`src/rtl/ballot_controller.sv`:
```
// Per-voter session sequencer: arms one ballot per officer release, accepts a
// single clean candidate press, emits a one-cycle cast pulse and counts voters.
module ballot_controller #(
  parameter int TIMEOUT_CYCLES = 1000,
  parameter int CNT_W          = 6
) (
  input  logic             clk,
  input  logic             rst,
  input  logic             i_ballot_en,
  input  logic             i_BJP,
  input  logic             i_INC,
  input  logic             i_JDS,
  input  logic             i_voting_over,
  output logic             o_cast_BJP,
  output logic             o_cast_INC,
  output logic             o_cast_JDS,
  output logic             o_armed,
  output logic             o_reject,
  output logic             o_timeout,
  output logic             o_closed,
  output logic [CNT_W-1:0] o_voters
);

  localparam int TW = $clog2(TIMEOUT_CYCLES);
  localparam logic [TW-1:0] TIMER_LAST = TW'(TIMEOUT_CYCLES - 1);

  typedef enum logic [2:0] {
    IDLE,
    ARMED,
    CAST,
    RELEASE,
    CLOSED
  } state_t;

  state_t        state;
  logic [TW-1:0] timer;
  logic [2:0]    buttons;
  logic [2:0]    prev;
  logic [2:0]    edges;
  logic [2:0]    held_before;
  logic          press_valid;
  logic          press_invalid;

  // Bit order everywhere is {JDS, INC, BJP}.
  assign buttons       = {i_JDS, i_INC, i_BJP};
  assign edges         = buttons & ~prev;
  assign held_before   = buttons & prev;
  assign press_valid   = $onehot(edges) && (held_before == 3'b000);
  assign press_invalid = (edges != 3'b000) && !press_valid;

  always_ff @(posedge clk or negedge rst) begin
    if (!rst) begin
      state      <= IDLE;
      timer      <= '0;
      prev       <= 3'b000;
      o_cast_BJP <= 1'b0;
      o_cast_INC <= 1'b0;
      o_cast_JDS <= 1'b0;
      o_armed    <= 1'b0;
      o_reject   <= 1'b0;
      o_timeout  <= 1'b0;
      o_closed   <= 1'b0;
      o_voters   <= '0;
    end else begin
      prev       <= buttons;
      o_cast_BJP <= 1'b0;
      o_cast_INC <= 1'b0;
      o_cast_JDS <= 1'b0;
      o_reject   <= 1'b0;
      o_timeout  <= 1'b0;
      // Close of poll overrides everything, including a press in the same cycle.
      if (i_voting_over || state == CLOSED) begin
        state    <= CLOSED;
        o_closed <= 1'b1;
        o_armed  <= 1'b0;
      end else begin
        case (state)
          IDLE: begin
            if (i_ballot_en) begin
              state   <= ARMED;
              o_armed <= 1'b1;
              timer   <= '0;
            end
          end
          ARMED: begin
            if (press_valid) begin
              state   <= CAST;
              o_armed <= 1'b0;
              {o_cast_JDS, o_cast_INC, o_cast_BJP} <= edges;
              if (o_voters != {CNT_W{1'b1}}) begin
                o_voters <= o_voters + CNT_W'(1);
              end
            end else begin
              if (press_invalid) begin
                o_reject <= 1'b1;
              end
              if (timer == TIMER_LAST) begin
                state     <= IDLE;
                o_armed   <= 1'b0;
                o_timeout <= 1'b1;
              end else begin
                timer <= timer + TW'(1);
              end
            end
          end
          CAST: begin
            state <= RELEASE;
          end
          RELEASE: begin
            if (buttons == 3'b000) begin
              state <= IDLE;
            end
          end
          default: begin
            state <= IDLE;
          end
        endcase
      end
    end
  end

endmodule
```
`config.mk`:
```
export PLATFORM = asap7
export DESIGN_NAME = ballot_controller
export DESIGN_NICKNAME = d
export VERILOG_FILES = /design/src/rtl/ballot_controller.sv
export SDC_FILE = /design/constraint.sdc
export NUM_CORES = 1
export LEC_CHECK = 0
export ABC_AREA = 1
export CELL_PAD_IN_SITES_DETAIL_PLACEMENT = 1
export CELL_PAD_IN_SITES_GLOBAL_PLACEMENT = 2
export CORE_MARGIN = 3
export CORE_UTILIZATION = 30
export CORNER = WC
export CTS_BUF_LIST = BUFx16f_ASAP7_75t_R
export CTS_CLUSTER_DIAMETER = 25
export DETAILED_ROUTE_END_ITERATION = 7
export DONT_BUFFER_PORTS = 1
export PLACE_DENSITY_LB_ADDON = 0.1
export SETUP_SLACK_MARGIN = 5.0
export SLEW_MARGIN = 20
export SYNTH_ARGS = -nofsm -noshare
export SYNTH_HDL_FRONTEND = slang
export SYNTH_SLANG_ARGS = --single-unit
```
`constraint.sdc`:
```
# times in ps, capacitances in fF
create_clock -name clk -period 360 [get_ports clk]
set_clock_uncertainty 10 [all_clocks]
set_input_delay 0 -clock clk [delete_from_list [all_inputs] [get_ports clk]]
set_output_delay 0 -clock clk [all_outputs]
set_load 1 [all_outputs]
```
# [Word-level counts from Yosys, hierarchy flattened]
# Cells that the tools add are included.
[totals] reg_bits=29 latchBits=0 mem_bits_rw=0 romBits=0 word_cells=78 n_memories=0
[op_classes] add_sub_neg=4 mul=0 n_div=0 magnitude_cmp=0 eq_ne=13 shifts=0 muxes=32 n_bitwise=4 reduce_logical=14
[op_table] operator="10-bit two-way mux" count=3
[op_table] operator="1-bit two-way mux" count=21
[op_table] operator="10-bit one-hot mux with 2 select lines" count=1
[op_table] operator="3-bit two-way mux" count=5
[op_table] operator="3-bit one-hot mux with 4 select lines" count=1
[op_table] operator="10-bit by 1-bit adder with 10-bit output (second input constant)" count=1
[op_table] operator="10-bit == test (second input constant)" count=1
[op_table] operator="3-bit logical NOT" count=3
[op_table] operator="6-bit by 1-bit adder with 6-bit output (second input constant)" count=1
[op_table] operator="3-bit AND" count=2
[op_table] operator="3-bit by 2-bit == test with 1-bit output (second input constant)" count=2
[op_table] operator="2-bit inequality test (second input constant)" count=3
[op_table] operator="3-bit inequality test (second input constant)" count=2
[op_table] operator="6-bit inequality test (second input constant)" count=1
[op_table] operator="3-bit AND reduction" count=2
[op_table] operator="3-bit nonzero test" count=2
[op_table] operator="5-bit AND reduction" count=1
[op_table] operator="4-bit inequality test (second input constant)" count=1
[op_table] operator="4-bit AND reduction" count=1
[op_table] operator="3-bit by 1-bit == test with 1-bit output (second input constant)" count=1
[op_table] operator="3-bit == test (second input constant)" count=1
[op_table] operator="3-bit NOT" count=1
[op_table] operator="1-bit by 1-bit adder with 2-bit output" count=1
[op_table] operator="2-bit by 1-bit adder with 2-bit output" count=1
[op_table] operator="other kinds (7)" count=8

# [Logic depth before layout (Yosys ltp)]
[depth] ltp_word=12 mapped_depth=9 mapped_depth_nobuf=9

# [Least setup slack after synthesis]
# OpenSTA, ideal clock, no wires.
[synth_timing] path_kind="register to register" startpoint="register state[1]" endpoint="register timer[1]" setup_ps=37.2 t_arrival_ps=369.3 slack_ps=-56.5 path_stages_with_launch=8 path_buffers=0 synth_period_minus_slack_ps=416.5 cell_sequence="DFFASRHQNx1 -> NAND2x2 -> NOR2x1 -> INVx2 -> OAI21x1 -> NOR2x2 -> INVx4 -> OAI21x1"
[synth_between] elab_chain_cells=4
[synth_rtl] item="start, declared" line_no="35" source="state_t state;"
[synth_rtl] item="start signal, assigned" line_no="53" source="state <= IDLE;"
[synth_rtl] item="start signal, assigned" line_no="73" source="state <= CLOSED;"
[synth_rtl] item="start signal, assigned" line_no="80" source="state <= ARMED;"
[synth_rtl] item="parallel branches: the longest is 4 deep, another holds 5-bit AND reduction"
[synth_rtl] item="end signal, assigned" line_no="102" source="timer <= timer + TW'(1);"
[synth_rtl] item="end, declared" line_no="36" source="logic [TW-1:0] timer;"
# Several ways; the timed one is not identified.
# A chain may end at the register's enable or synchronous reset.

# [Final worst setup path]
[layout_timing] startpoint="register prev[0]" endpoint="register o_voters[4]"
[layout_between] elab_chain_cells=7
[layout_rtl] item="start, declared" line_no="38" source="logic [2:0] prev;"
[layout_rtl] item="start signal, assigned" line_no="65" source="prev <= buttons;"
[layout_rtl] item="3-bit NOT" line_no="46" source="assign edges = buttons & ~prev;"
[layout_rtl] item="3-bit AND" line_no="46"
[layout_rtl] item="1-bit by 1-bit adder with 2-bit output (not written as such)" line_no="48" source="assign press_valid = $onehot(edges) && (held_before == 3'b000);"
[layout_rtl] item="2-bit by 1-bit adder with 2-bit output (not written as such)" line_no="48"
[layout_rtl] item="2-bit by 1-bit == test with 1-bit output" line_no="48"
[layout_rtl] item="1-bit logical AND (*)" line_no="48"
[layout_rtl] item="4-bit AND reduction (no line) (*)"
[layout_rtl] item="end signal, assigned" line_no="91" source="o_voters <= o_voters + CNT_W'(1);"
[layout_rtl] item="end, declared" line_no="21" source="output logic [CNT_W-1:0] o_voters"
# Every way passes the cells marked *; elsewhere a longest branch is shown, timed or not.

==> impl_metrics.prom <==
# TYPE chip_impl_metric gauge
chip_impl_metric{name="worst_r2r_path_depth",unit=""} 9
chip_impl_info{name="rsz_0062_raised_after_global_routing",value="true"} 1
chip_impl_info{name="cell_with_the_most_instances_after_synthesis",value="INVx1_ASAP7_75t_R"} 1
chip_impl_metric{name="synthesized_flop_and_latch_total",unit=""} 29
chip_impl_metric{name="clk_transition_reported_paths",unit="ps"} 14
chip_impl_info{name="highest_utilization_routing_layer_at_the_global_route_stage",value="M3"} 1
chip_impl_metric{name="dpl.cell_count",unit=""} 341
chip_impl_info{name="tritoncts_clock_tree",value="built"} 1
chip_impl_info{name="synth.top_cells.by_area",value="DFFASRHQNx1_ASAP7_75t_R, OAI21x1_ASAP7_75t_R, NAND2x1_ASAP7_75t_R"} 1
chip_impl_metric{name="maxSlewHeadroom",unit=""} 0.343
chip_impl_metric{name="drtAntennaViolNets",unit=""} 0
chip_impl_metric{name="antenna-diode-count",unit=""} 0
chip_impl_metric{name="cts_sinks",unit=""} 29
chip_impl_metric{name="synth_area",unit="um2"} 26.6
chip_impl_metric{name="power-per-cell-area",unit="mW/mm2"} 5170
chip_impl_info{name="worst_r2r_endpoint",value="o_voters[4]"} 1
chip_impl_metric{name="clkLatencyLatePin",unit="ps"} 55
chip_impl_metric{name="clock_tree.buffer_depth",unit=""} 2
chip_impl_metric{name="leakage",unit="nW"} 450
chip_impl_metric{name="design.core.area",unit="um2"} 83.2
chip_impl_info{name="slowest_stage",value="DFFASRHQNx1_ASAP7_75t_R"} 1
chip_impl_metric{name="core.rowCount",unit=""} 33
chip_impl_info{name="timing.critical_path.from_type",value="flip-flop"} 1
chip_impl_metric{name="final_period_minus_worst_setup_slack",unit="ps"} 407
chip_impl_metric{name="setup_violations",unit=""} 24
chip_impl_metric{name="cp_data_required_time",unit="ps"} 371
chip_impl_metric{name="syn-instance-count",unit=""} 194
chip_impl_info{name="cts_root_buffer",value="BUFx16f_ASAP7_75t_R"} 1
chip_impl_metric{name="drt-vias-per-instance",unit=""} 5.34
chip_impl_metric{name="portBuffers",unit=""} 0
chip_impl_metric{name="finalMaxSlewViolations",unit=""} 0
chip_impl_metric{name="crit_path_max_fanout",unit=""} 6
chip_impl_metric{name="timing_worst_slew_pin_value",unit="ps"} 210
chip_impl_metric{name="peakVddDrop",unit="mV"} 1.94
chip_impl_metric{name="drt-pass1-iter-count",unit=""} 2
chip_impl_metric{name="die_width",unit="um"} 15.4
chip_impl_metric{name="grt_use_m3",unit=""} 0.0689
chip_impl_metric{name="final_hold_viol_count",unit=""} 2
chip_impl_metric{name="grt_pass1_wl",unit="um"} 1020
chip_impl_metric{name="gp_congestion",unit=""} 0.550
chip_impl_metric{name="instances_no_fill",unit=""} 370
chip_impl_metric{name="timing.final.crit_share",unit=""} 1.13
chip_impl_info{name="hold_path_class",value="input pin to async pin"} 1
chip_impl_info{name="worstSetupPathType",value="flip-flop to flip-flop"} 1
chip_impl_metric{name="tritoncts.num_buffers",unit=""} 5
chip_impl_metric{name="postLayoutSetupSlackWorst",unit="ps"} -46.6
chip_impl_metric{name="via_count_of_the_first_global_routing_pass",unit=""} 2107
chip_impl_metric{name="avgSynthCellArea",unit="um2"} 0.137
chip_impl_metric{name="synth.lib_cells_used.distinct",unit=""} 25
chip_impl_metric{name="cts.htree.levels",unit=""} 2
chip_impl_metric{name="ff2ff_setup_slack",unit="ps"} -47
chip_impl_metric{name="timing.critical_path.slowest_cell_delay",unit="ps"} 103
chip_impl_metric{name="ys_seq_area_frac",unit=""} 0.414
chip_impl_metric{name="fmax",unit="MHz"} 2460
chip_impl_metric{name="gr-usage-all-layers",unit=""} 0.0323
chip_impl_metric{name="drcViolationCount",unit=""} 0
chip_impl_metric{name="synth-async-reset-ratio",unit=""} 1.00
chip_impl_metric{name="grt_max_degree",unit=""} 30
chip_impl_metric{name="drt_iter0_markers",unit=""} 15
chip_impl_info{name="synth_top_flop_cell",value="DFFASRHQNx1_ASAP7_75t_R"} 1
chip_impl_metric{name="critPathBufInv",unit=""} 2
chip_impl_metric{name="synthesis.yosys.warnings",unit=""} 1
chip_impl_metric{name="yosys.area.top_type_share",unit=""} 0.414
chip_impl_metric{name="route.detailed.wl_per_inst",unit="um"} 1.65
chip_impl_info{name="run_status",value="finished with violations"} 1
chip_impl_metric{name="die_h",unit="um"} 15.4
chip_impl_metric{name="m2_usage",unit=""} 0.0639
chip_impl_metric{name="dp.final_hpwl",unit="um"} 490
chip_impl_metric{name="vias",unit=""} 1974
chip_impl_metric{name="grt.overflow.total",unit=""} 0
chip_impl_info{name="timing.critical_path.cells",value="NAND2x2 -> AOI21x1 -> NOR2x1 -> OAI21x1 -> BUFx3 -> NOR3x1 -> BUFx6f -> NAND3x1 -> NAND2x1"} 1
chip_impl_metric{name="layout-drive-gt1-share",unit=""} 0.408
chip_impl_info{name="crit_path_max_delay_family",value="simple AND/OR/NAND/NOR gates"} 1
chip_impl_info{name="crit_path_end_kind",value="flip-flop"} 1
chip_impl_metric{name="worst-endpoint-arrival",unit="ps"} 418
chip_impl_metric{name="area_growth",unit="%"} 44.4
chip_impl_metric{name="final_nets",unit=""} 311
chip_impl_info{name="timing.rr.start",value="prev[0]"} 1
chip_impl_metric{name="ios",unit=""} 20
chip_impl_metric{name="grt_use_m4",unit=""} 0.0133
chip_impl_info{name="netlist.top_cell.by_area",value="DFFASRHQNx1_ASAP7_75t_R"} 1
chip_impl_info{name="synth_top_cells_by_count",value="INVx1_ASAP7_75t_R, DFFASRHQNx1_ASAP7_75t_R, NAND2x1_ASAP7_75t_R, OAI21x1_ASAP7_75t_R, NOR2x1_ASAP7_75t_R"} 1
chip_impl_metric{name="total_power",unit="mW"} 0.198
chip_impl_metric{name="max_cap_viols",unit=""} 0
chip_impl_info{name="violations_in_the_final_reports",value="hold timing, setup timing"} 1
chip_impl_metric{name="start_util",unit=""} 0.319
chip_impl_metric{name="fill_cells",unit=""} 568
chip_impl_metric{name="wirelength",unit="um"} 609
chip_impl_metric{name="finalHoldWorstSlack",unit="ps"} -1.33
chip_impl_metric{name="die_area",unit="um2"} 237
==> cell usage in the layout (no fill, tap or decap), drive strengths merged, types with 9 or more instances in the layout <==
master / count
XOR2: 9
NAND2: 31
OAI21: 25
BUF: 82
INV: 40
DFFASRHQN: 29
TIEHI: 29
NOR2: 16
AOI21: 9
==> how the worst max path moves through the flow <==
stage	end	startpoint	cells after the start
2_1_floorplan	timer[4]	prev[0]	7
3_3_place_gp	timer[7]	prev[0]	8
3_5_place_dp	timer[7]	prev[0]	8
4_1_cts	timer[7]	prev[0]	8
5_1_grt	o_voters[0]	prev[0]	9
6_report	o_voters[4]	prev[0]	9
==> layer usage <==
layer,routed length [um],vias to the layer above
M1,-,796
M2,234,1110
M3,320,52
M4,33,16
M5,19,0
M6,0,0
M7,0,-
==> area by class of cell <==
class / instances / area (um2) / area share
tie: 29 / 1.27 / 0.0331
timing repair buffer: 77 / 6.21 / 0.162
clock inverter: 2 / 0.102 / 0.00266
multi-input combinational: 124 / 14.4 / 0.375
tap: 66 / 1.92 / 0.0502
clock buffer: 5 / 1.60 / 0.0418
inverter: 38 / 1.87 / 0.0487
sequential: 29 / 11.0 / 0.287
==> stage by stage <==
step | TNS [ps] | utilization | cell area [um2] | setup WS (ps) | hold WS (ps)
floorplan | -576 | - | 28.1 | -54.4 | -38.2
global placement | -608 | 0.409 | 34.1 | -37.7 | -36.4
detailed placement | -791 | 0.409 | 34.1 | -48.7 | -36.4
CTS | -796 | 0.454 | 37.8 | -43.8 | 1.34
global route | -1102 | 0.461 | 38.3 | -56.5 | 3.65
finish | -804 | 0.461 | 38.3 | -46.6 | -1.33
==> sequential cells by signal, indices dropped and copies added (netlist names) <==
register / count
o_armed: 1
o_cast_JDS: 1
timer: 10
o_cast_INC: 1
o_reject: 1
o_voters: 6
o_cast_BJP: 1
o_closed: 1
prev: 3
o_timeout: 1
state: 3
==> logic make-up (layout without fill, tap and decap cells) <==
logic type,count (synthesis),count (layout),share of synthesized area
compound gates,44,44,0.185
buf+inv,40,122,0.0730
simple gates,71,71,0.272
other cells,1,29,0.00165
xor+xnor,9,9,0.0544
flops,29,29,0.414
==> timing repair <==
action,4_1_cts,5_1_grt
setup endpoints to repair,23,24
hold endpoints to repair,37,0
hold buffers,17,0
pin swaps,9,12
setup buffers,3,3
resized for setup,11,8
==> where the power goes <==
part	internal (mW)	switching, mW	leakage [nW]
combinational	0.0156	0.0181	354
clock	0.0755	0.0331	36.4
sequential	0.0530	0.00235	59.3
total	0.144	0.0535	450
Power figures use the tool's default switching activity.
